<file path="src/rtl/sequencer_pkg.sv">
// Shared types and opcode decode for the FSA sequencer.
// Opcode classes map to instruction lengths inside sequencer_fsa.
package sequencer_pkg;

    typedef enum logic [1:0] {
        IDLE,
        RUN,
        HALTED
    } mode_t;

    typedef enum logic [2:0] {
        CLS_SHORT,
        CLS_MOV16,
        CLS_LDST,
        CLS_INC,
        CLS_GOTO
    } op_class_t;

    localparam logic [7:0] HALT_OPCODE = 8'hAE;
    localparam logic [7:0] HI2_MASK    = 8'hC0;
    localparam logic [7:0] HI4_MASK    = 8'hF0;
    localparam logic [7:0] GOTO_MATCH  = 8'hC0;
    localparam logic [7:0] LDST_MATCH  = 8'h90;
    localparam logic [7:0] MOV16_MATCH = 8'hA0;
    localparam logic [7:0] INC_OPCODE  = 8'hB0;
    localparam logic [4:0] FETCH_LEN   = 5'd8;

    function automatic op_class_t classify(input logic [7:0] op);
        op_class_t c;
        c = CLS_SHORT;
        unique case (1'b1)
            ((op & HI2_MASK) == GOTO_MATCH):  c = CLS_GOTO;
            ((op & HI4_MASK) == LDST_MATCH):  c = CLS_LDST;
            ((op & HI4_MASK) == MOV16_MATCH): c = CLS_MOV16;
            (op == INC_OPCODE):               c = CLS_INC;
            default:                          c = CLS_SHORT;
        endcase
        return c;
    endfunction

endpackage

</file>
<file path="src/rtl/step_edge_detect.sv">
// Registers a level input and emits a one-cycle pulse on its rising edge.
// Used for front-panel style controls such as single-step.
module step_edge_detect (
    input  logic clk,
    input  logic rst_n,
    input  logic din,
    output logic rise
);

    logic din_q;

    always_ff @(posedge clk or negedge rst_n) begin
        if (!rst_n) begin
            din_q <= 1'b0;
        end else begin
            din_q <= din;
        end
    end

    assign rise = din & ~din_q;

endmodule

</file>
<file path="src/rtl/sequencer_fsa.sv">
// Per-instruction state sequencer feeding the decoder's FSA vector.
// Length is picked from the opcode class on leaving the last fetch state.
module sequencer_fsa
    import sequencer_pkg::*;
#(
    parameter int unsigned LEN_SHORT = 8,
    parameter int unsigned LEN_MOV16 = 10,
    parameter int unsigned LEN_LDST  = 12,
    parameter int unsigned LEN_INC   = 14,
    parameter int unsigned LEN_GOTO  = 24
) (
    input  logic       clock,
    input  logic       reset_n,
    input  logic       run,
    input  logic       step,
    input  logic       resume,
    input  logic [7:0] inst_op,
    output logic [7:0] fsa_out,
    output logic       inst_end,
    output logic       halted
);

    if (LEN_SHORT < 8 || LEN_SHORT > 24 ||
        LEN_MOV16 < 8 || LEN_MOV16 > 24 ||
        LEN_LDST  < 8 || LEN_LDST  > 24 ||
        LEN_INC   < 8 || LEN_INC   > 24 ||
        LEN_GOTO  < 8 || LEN_GOTO  > 24) begin : g_len_check
        $error("sequencer_fsa: instruction lengths must lie in 8..24");
    end

    function automatic logic [4:0] class_len(input op_class_t c);
        logic [4:0] n;
        n = 5'(LEN_SHORT);
        unique case (c)
            CLS_MOV16: n = 5'(LEN_MOV16);
            CLS_LDST:  n = 5'(LEN_LDST);
            CLS_INC:   n = 5'(LEN_INC);
            CLS_GOTO:  n = 5'(LEN_GOTO);
            default:   n = 5'(LEN_SHORT);
        endcase
        return n;
    endfunction

    mode_t      mode_q, mode_d;
    logic [4:0] state_q, state_d;
    logic [4:0] len_q, len_d;
    logic       halt_q, halt_d;
    logic [7:0] fsa_d;
    logic       end_d;
    logic       step_rise;
    logic       advance;
    logic [4:0] op_len;
    logic       fin;
    logic       fin_halt;
    logic       last_d;
    logic       fetch_d;

    step_edge_detect u_step (
        .clk   (clock),
        .rst_n (reset_n),
        .din   (step),
        .rise  (step_rise)
    );

    // run dominates: a coincident step edge never adds a second advance
    assign advance = run | step_rise;
    assign op_len  = class_len(classify(inst_op));

    always_comb begin
        mode_d   = mode_q;
        state_d  = state_q;
        len_d    = len_q;
        halt_d   = halt_q;
        end_d    = 1'b0;
        fin      = 1'b0;
        fin_halt = 1'b0;

        unique case (mode_q)
            IDLE: begin
                if (advance) begin
                    mode_d  = RUN;
                    state_d = 5'd1;
                end
            end
            RUN: begin
                if (advance) begin
                    if (state_q < FETCH_LEN) begin
                        state_d = state_q + 5'd1;
                    end else if (state_q == FETCH_LEN) begin
                        if (op_len > FETCH_LEN) begin
                            state_d = FETCH_LEN + 5'd1;
                            len_d   = op_len;
                            halt_d  = (inst_op == HALT_OPCODE);
                        end else begin
                            fin      = 1'b1;
                            fin_halt = (inst_op == HALT_OPCODE);
                        end
                    end else if (state_q >= len_q) begin
                        fin      = 1'b1;
                        fin_halt = halt_q;
                    end else begin
                        state_d = state_q + 5'd1;
                    end
                end
            end
            HALTED: begin
                if (resume) begin
                    mode_d = IDLE;
                end
            end
            default: mode_d = IDLE;
        endcase

        if (fin) begin
            end_d  = 1'b1;
            len_d  = 5'(LEN_SHORT);
            halt_d = 1'b0;
            if (fin_halt) begin
                mode_d  = HALTED;
                state_d = 5'd0;
            end else begin
                state_d = 5'd1;
            end
        end
    end

    // State-8 last flag is a look-ahead on inst_op, which the
    // instruction register has loaded by the time fetch reaches 8.
    always_comb begin
        last_d  = 1'b0;
        fetch_d = 1'b0;
        if (mode_d == RUN) begin
            fetch_d = (state_d <= FETCH_LEN);
            if (state_d == FETCH_LEN) begin
                last_d = (op_len <= FETCH_LEN);
            end else if (state_d > FETCH_LEN) begin
                last_d = (state_d == len_d);
            end
        end
        fsa_d = {(mode_d == HALTED), last_d, fetch_d,
                 (mode_d == RUN) ? state_d : 5'd0};
    end

    always_ff @(posedge clock or negedge reset_n) begin
        if (!reset_n) begin
            mode_q   <= IDLE;
            state_q  <= 5'd0;
            len_q    <= 5'(LEN_SHORT);
            halt_q   <= 1'b0;
            fsa_out  <= 8'h00;
            inst_end <= 1'b0;
        end else begin
            mode_q   <= mode_d;
            state_q  <= state_d;
            len_q    <= len_d;
            halt_q   <= halt_d;
            fsa_out  <= fsa_d;
            inst_end <= end_d;
        end
    end

    assign halted = fsa_out[7];

endmodule

</file>
<file path="config.mk">
export PLATFORM = ihp-sg13g2
export DESIGN_NAME = sequencer_fsa
export DESIGN_NICKNAME = d
export VERILOG_FILES = /design/src/rtl/sequencer_pkg.sv /design/src/rtl/step_edge_detect.sv /design/src/rtl/sequencer_fsa.sv
export SDC_FILE = /design/constraint.sdc
export NUM_CORES = 1
export LEC_CHECK = 0
export BUFFER_PORTS_ARGS = -buffer_cell sg13g2_buf_2
export CORE_MARGIN = 20
export CORE_UTILIZATION = 55
export DETAILED_ROUTE_END_ITERATION = 10
export PLACE_DENSITY = 0.78
export SLEW_MARGIN = 0
export SYNTH_ARGS = -nofsm -noshare
export SYNTH_HDL_FRONTEND = slang
export SYNTH_HIERARCHICAL = 1
export SYNTH_SLANG_ARGS = --single-unit
</file>
<file path="constraint.sdc">
create_clock -name clock -period 3.8 [get_ports clock]
set_input_delay 0.38 -clock clock [delete_from_list [all_inputs] [get_ports clock]]
set_output_delay 0.38 -clock clock [all_outputs]
set_load 0.01 [all_outputs]
</file>
==> summary.md, run 1 <==
| Metric | Value |
|---|---|
| Run status | completed |
| Worst Path Max Fanout | 8 |
| Startpoint types | flop |
| Die width | 109 um |
| GRT overflow | 0 |
| Critical path class | reg2reg |
| Top cell type's share of synthesized area | 41.2% |
| Final GP Congestion | 0.545 |
| Seq cells post-synth | 22 |
| Vias per inst | 6.88 |
| Post-synth top cells | dfrbpq_1, and2_1, nand3_1, o21ai_1, nor2_1 |
| WL/cell | 26.4 um |
| Largest net degree at the start of global routing | 9 |
| Setup repair bufs after CTS | 0 |
| RSZ-0062 raised after global routing | no |
| PwrDens | 299 nW/um2 |
| Drt pass-1 iters | 4 |
| Nets | 216 |
| Post-synthesis cell area | 2610 um2 |
| LEAKAGE | 112 nW |
| N_diodes | 0 |
| Total track usage | 6.48% |
| Period utilization | 55.5% |
| Syn_area_per_cell | 15.1 um2 |
| IO Count | 23 |
| Clk Latency, worst-skew pair | 190 ps |
| DIE AREA | 11900 um2 |
| Setup WS post-layout | 1690 ps |
| Final TNS setup | 0 ps |
| Final Setup Violations | 0 |
| Root Driver | buf_2 |
| Placed instance count | 196 |
| Effective utilization at floorplan | 59.3% |
| Top-count cell post-synth | dfrbpq_1 |
| Hold_buf cts | 0 |
| Final non-filler cell area | 2860 um2 |
| Post-DP Area | 2810 um2 |
| CP Data Arrival Time | 2180 ps |
| Worst EP required | 3870 ps |
| Initial antenna violation count | 0 |
| Slew HR | 83.5% |
| Final wirelength | 5360 um |
| Netlist cell types | 34 |
| Util after Layout | 64.9% |
| Ratio of cells with drive above 1 in the final layout | 17.7% |
| Area Overhead vs Synth | 9.44% |
| # rows | 17 |
| Mapped Nets | 186 |
| Clock buffer depth | 2 |
| Vias in the first global route | 1344 |
| Hold/Removal Path Class | in2reg |
| Sequential-to-total area share from yosys stat | 41.2% |
| Yosys Warn Count | 4 |
| N_taps | 0 |
| Fin cells | 203 |
| Area contributors post-synth | dfrbpq_1, and2_1, nand3_1 |
| Post-CTS sizing | 0 |
| VDD IR-drop max | 3050 uV |
| Area leader, netlist | dfrbpq_1 |
| CTS clk-pin slew, worst paths | 60 ps |
| Max Slew Vio Count | 0 |
| H-tree depth | 2 |
| CTS tree | built |
| Final min period | 2110 ps |
| Routed wl Metal3 | 2390 um |
| CP Capture Type | flop |
| Number of max-cap violations | 0 |
| Synth Flop Type | dfrbpq_1 |
| Core area | 4410 um2 |
| Final hold vios | 0 |
| Max Clk Rate | 0.474 GHz |
| Detail Placement HPWL | 4400 um |
| TritonCTS Buffers | 5 |
| DRC viols | 0 |
| Antenna Violating Nets Remaining | 0 |
| Wire length on Metal2 | 2590 um |
| DIE HEIGHT | 109 um |
| Post-synthesis cell count | 173 |
| First-pass GRT wire length | 8630 um |
| CTS sink count | 22 |
| Max-fanout violation count | 0 |
| Routed wl Metal4 | 382 um |
| Via count | 1396 |
| Fin Clk Skew | 1.58 ps |
| IO buf count | 22 |
| Starting DRT DRC Count | 166 |
| Setup WS pre-CTS | 1690 ps |
| Measured slew at the worst slew-check pin | 413 ps |
-- power by group --
group          switching, mW  internal, mW
sequential            0.0301         0.407
clock                 0.0457        0.0278
combinational          0.199         0.146
-- registers in the layout (all words and copies together), names as in the netlist --
signal        flops
u_step/din_q      1
state_q           5
halt_q            1
mode_q            1
inst_end          1
len_q             5
fsa_out           8
-- placed cells by master, fill, tap and decap left out, types with 6 or more instances in the layout --
cell type,netlist,routed
a21oi_1,7,7
a221oi_1,7,7
and2_1,14,14
buf_1,4,6
buf_2,0,27
dfrbpq_1,22,22
inv_1,6,8
nand2_1,7,7
nand3_1,13,13
nand3b_1,7,7
nand4_1,6,6
nor2_1,12,12
nor2b_1,6,6
o21ai_1,13,13
or2_1,6,6
-- cell families (layout without fill, tap and decap cells) --
logic type	after synthesis	count (layout)	synth area share, %
AOI/OAI and AO/OA	31	31	12.7
xor gates and xnor gates	4	4	2.22
buffers and inverters	13	43	3.96
DFF	22	22	41.2
muxes	1	1	0.694
and+or+nand+nor	102	102	39.2
-- layout make-up --
type                       count  area [um2]
fill                         226        1550
inverter                       8        50.8
sequential                    22        1080
timing repair buffer          28         243
clock inverter                 2        10.9
multi-input combinational    138        1430
clock buffer                   5        45.4
-- worst max-delay path: stages (launching register included) --
cell	delay, ps
dfrbpq_1	200
buf_1	150
buf_1	140
nor2_1	200
nor4_1	110
and4_1	140
a221oi_1	360
nor2b_2	250
nand2b_2	70
nor4_2	170
nand3_1	120
a22oi_1	90
-- metrics by stage --
stage               hold WS [ps]  power (mW)
floorplan                    261       0.680
global placement             281       0.770
detailed placement           276       0.780
CTS                          268       0.852
global route                 253       0.903
finish                       276       0.856
-- routing by layer --
layer	up-vias	share of wire, %	global-route usage [%]
Metal1	696	-	-
Metal2	622	48	16.4
Metal3	78	45	9.90
Metal4	0	7.1	0.523
Metal5	-	0	0
-- final timing paths --
check                               end  slack, ps        from  cells after the start
max                          fsa_out[6]       1690  state_q[3]                     11
min                        u_step/din_q        280        step                      1
max in group asynchronous    state_q[4]       3090     reset_n                      2
max reg2reg                  fsa_out[6]       1690  state_q[3]                     11
min in group asynchronous    fsa_out[5]        430     reset_n                      1
min reg2reg                      halt_q        290      halt_q                      2
(Power assumes the default switching activity.)
==> run 2, diff against run 1 <==
- ABC_AREA: not set -> 1
- CORE_UTILIZATION: 55 -> 51
- PLACE_DENSITY: 0.78 -> 0.77
- clock period: 3.8 -> 1.8 ns (I/O delays scaled with it)
==> summary.md, run 2 <==
| Metric | Value |
|---|---|
| Run status | completed |
| Final GP Congestion | 0.472 (-13%) |
| Mapped Nets | 197 (+5.9%) |
| Largest family of logic cells by synthesized area | simple AND/OR/NAND/NOR gates |
| Fill count | 266 (+18%) |
| First-pass GRT wire length | 7530 um (-13%) |
| Core area | 4470 um2 (+1.4%) |
| Clk Latency, worst-skew pair | 190 ps (about the same) |
| Startpoint types | flop |
| IO buf count | 22 (unchanged) |
| CTS tree | built |
| Area leader, netlist | dfrbpq_1 |
| Max Slew Vio Count | 0 (unchanged) |
| LEAKAGE | 114 nW (+1.9%) |
| Top cell type's share of synthesized area | 43.3% (+2.0 points) |
| Post-synthesis compound-gate area fraction | 6.77% (-5.9 points) |
| XOR/XNOR share of the synthesized area | 0.583% (-1.6 points) |
| Top-count cell post-synth | nand2_1 |
| Final TNS setup | 0 ps (unchanged) |
| Final Setup Violations | 0 (unchanged) |
| Max-fanout violation count | 0 (unchanged) |
| Slew HR | 91.2% (+7.7 points) |
| Most frequent cells in the layout | nand2_1, nor2_1, buf_2, dfrbpq_1, inv_1 |
| Hold_buf cts | 0 (unchanged) |
| Syn_area_per_cell | 13.5 um2 (-10%) |
| Ratio of cells with drive above 1 in the final layout | 34.1% (+16 points) |
| Yosys Warn Count | 4 (unchanged) |
| Registers with the most flip-flops | fsa_out (8), len_q (5), state_q (5) |
| Setup WS pre-CTS | 207 ps (-1480 ps) |
| Synth Flop Type | dfrbpq_1 |
| Area contributors post-synth | dfrbpq_1, nand2_1, nor2_1 |
| Hold/Removal Path Class | in2reg |
| Worst Path Max Fanout | 5 (-3) |
| CP Data Arrival Time | 1690 ps (-490 ps) |
| Die width | 110 um (+0.87%) |
| Vias in the first global route | 1245 (-7.4%) |
| Via count | 1260 (-9.7%) |
| Effective utilization at floorplan | 55.7% (-3.6 points) |
| Most common cell after layout, fill and taps aside | nand2_1 |
| Post-synthesis mux area share | 0% (-0.69 points) |
| Clock buffer depth | 2 (unchanged) |
| Crit. Startpoint | state_q[0] |
| Period utilization | 89.9% (+34 points) |
| Nets | 230 (+6.5%) |
| R2R setup slack | 180 ps (-1510 ps) |
| Antenna Violating Nets Remaining | 0 (unchanged) |
| Simple-gate share of the synthesized area | 42.2% (+3.0 points) |
| Starting DRT DRC Count | 101 (-39%) |
| Biggest register | fsa_out |
| H-tree depth | 2 (unchanged) |
| CTS sink count | 22 (unchanged) |
| TritonCTS Buffers | 5 (unchanged) |
| Sequential-to-total area share from yosys stat | 43.3% (+2.0 points) |
| Max reg flops | 8 (unchanged) |
| IO Count | 23 (unchanged) |
| Worst EP required | 1870 ps (-2000 ps) |
| Detail Placement HPWL | 3660 um (-17%) |
| RSZ-0062 raised after global routing | no |
| CTS clk-pin slew, worst paths | 50 ps (about the same) |
| VDD IR-drop max | 6100 uV (+100%) |
| Post-synth top cells | nand2_1, nor2_1, dfrbpq_1 |
| GRT overflow | 0 (unchanged) |
| CP Capture Type | flop |
| Seq. cell area | 1080 um2 (+0.34%) |
| Setup WS post-layout | 181 ps (-1510 ps) |
| # rows | 17 (unchanged) |
| Hold wc startpoint | step |
| Fin Clk Skew | 6.87 ps (+5.29 ps) |
| Root Driver | buf_4 |
| Worst flop-to-flop path startpoint | state_q[0] |
| DIE HEIGHT | 110 um (+0.87%) |
| DRC viols | 0 (unchanged) |
| Largest net degree at the start of global routing | 9 (unchanged) |
| Vias per inst | 5.81 (-16%) |
| DIE AREA | 12100 um2 (+1.7%) |
| WL/cell | 21.8 um (-18%) |
| Post-synthesis cell count | 184 (+6.4%) |
| PwrDens | 658 nW/um2 (+120%) |
| Drt pass-1 iters | 4 (unchanged) |
| Seq cells post-synth | 22 (unchanged) |
| Overall Power | 1.85 mW (+120%) |
| Final min period | 1620 ps (-490 ps) |
| Final wirelength | 4720 um (-12%) |
| N_diodes | 0 (unchanged) |
| Multi-input gate area | 1240 um2 (-14%) |
| Post-synthesis cell area | 2490 um2 (-4.7%) |
| N_taps | 0 (unchanged) |
| Netlist cell types | 24 (-29%) |
| Initial antenna violation count | 0 (unchanged) |
| Number of max-cap violations | 0 (unchanged) |
| Total track usage | 5.62% (-0.86 points) |
| Area Overhead vs Synth | 12.7% |
| Measured slew at the worst slew-check pin | 221 ps (-192 ps) |
| Critical path class | reg2reg |
| Max Clk Rate | 0.618 GHz (+30%) |
| Final hold vios | 0 (unchanged) |
run 2: changes by cell type in the layout (fill, tap and decap cells not counted), sizes merged, moves of 3 or more:
cell	previous run	this run
nand3b	7	1
and3	5	0
or2	7	1
or3	5	0
inv	10	27
a221oi	7	0
nor4	3	0
nor2	13	35
and4	5	0
o21ai	13	4
and2	15	0
nand2	7	49
run 2: path summary, 6_finish.rpt:
path,endpoint,cells after the start
max in group asynchronous,inst_end,2
min in group asynchronous,fsa_out[0],1
worst min-delay path,u_step/din_q,1
worst max register to register,fsa_out[6],17
worst max-delay path,fsa_out[6],17
worst min register to register,len_q[0],2
run 2: worst max-delay path, stage by stage (launching register included):
cell and delay [ps]:
dfrbpq_1 240, nor2_2 80, nand2_1 70, nand2_1 60
nand2_2 50, nand2_2 50, nand2_2 90, nand2_1 90
nand2_1 70, nand2_1 60, nand3_1 180, nand2_1 90
nand2_2 60, nor2b_2 60, nand3_1 90, nor2_2 70
nand2_2 50, a21oi_2 50
run 2: layout make-up:
class                      count  share of cell area [%]
sequential                    22                    38.5
clock buffer                   5                    2.59
clock inverter                 2                   0.388
inverter                      25                    6.08
timing repair buffer          27                    8.40
multi-input combinational    136                    44.0
run 2: metal layers:
| metal | routed length (um) | global-route usage [%] | part of all wire [%] | vias to the layer above |
|---|---|---|---|---|
| Metal1 | - | - | - | 656 |
| Metal5 | 0 | 0 | 0 | - |
| Metal3 | 1920 | 8.06 | 41 | 34 |
| Metal2 | 2620 | 15.2 | 55 | 570 |
| Metal4 | 185 | 0.197 | 3.9 | 0 |
run 2: logic make-up (layout without fill, tap and decap cells):
logic type      after synthesis  count (layout)
xor+xnor                      1               1
compound gates               16              16
simple gates                119             119
buf+inv                      26              59
flops                        22              22
run 2: repair_timing:
item / CTS / global route
resized for setup: 0 / 2
setup endpoints to repair: 0 / 1
setup buffers: 0 / 2
run 2: metrics by stage:
stage	hold slack (ps)	std cells	util (%)	area [um2]
after floorplan	212	184	-	2490
final	85.4	217	62.8	2810
after global routing	77.3	217	62.8	2810
after detailed placement	288	208	60.5	2710
after global placement	283	208	60.5	2710
after CTS	80.4	215	62.4	2790
run 2: where the power goes:
group          total [mW]  internal (mW)  switching [mW]
Combinational       0.689          0.275           0.414
Clock               0.219          0.106           0.113
Sequential          0.938          0.863          0.0745
Total                1.85           1.24           0.601
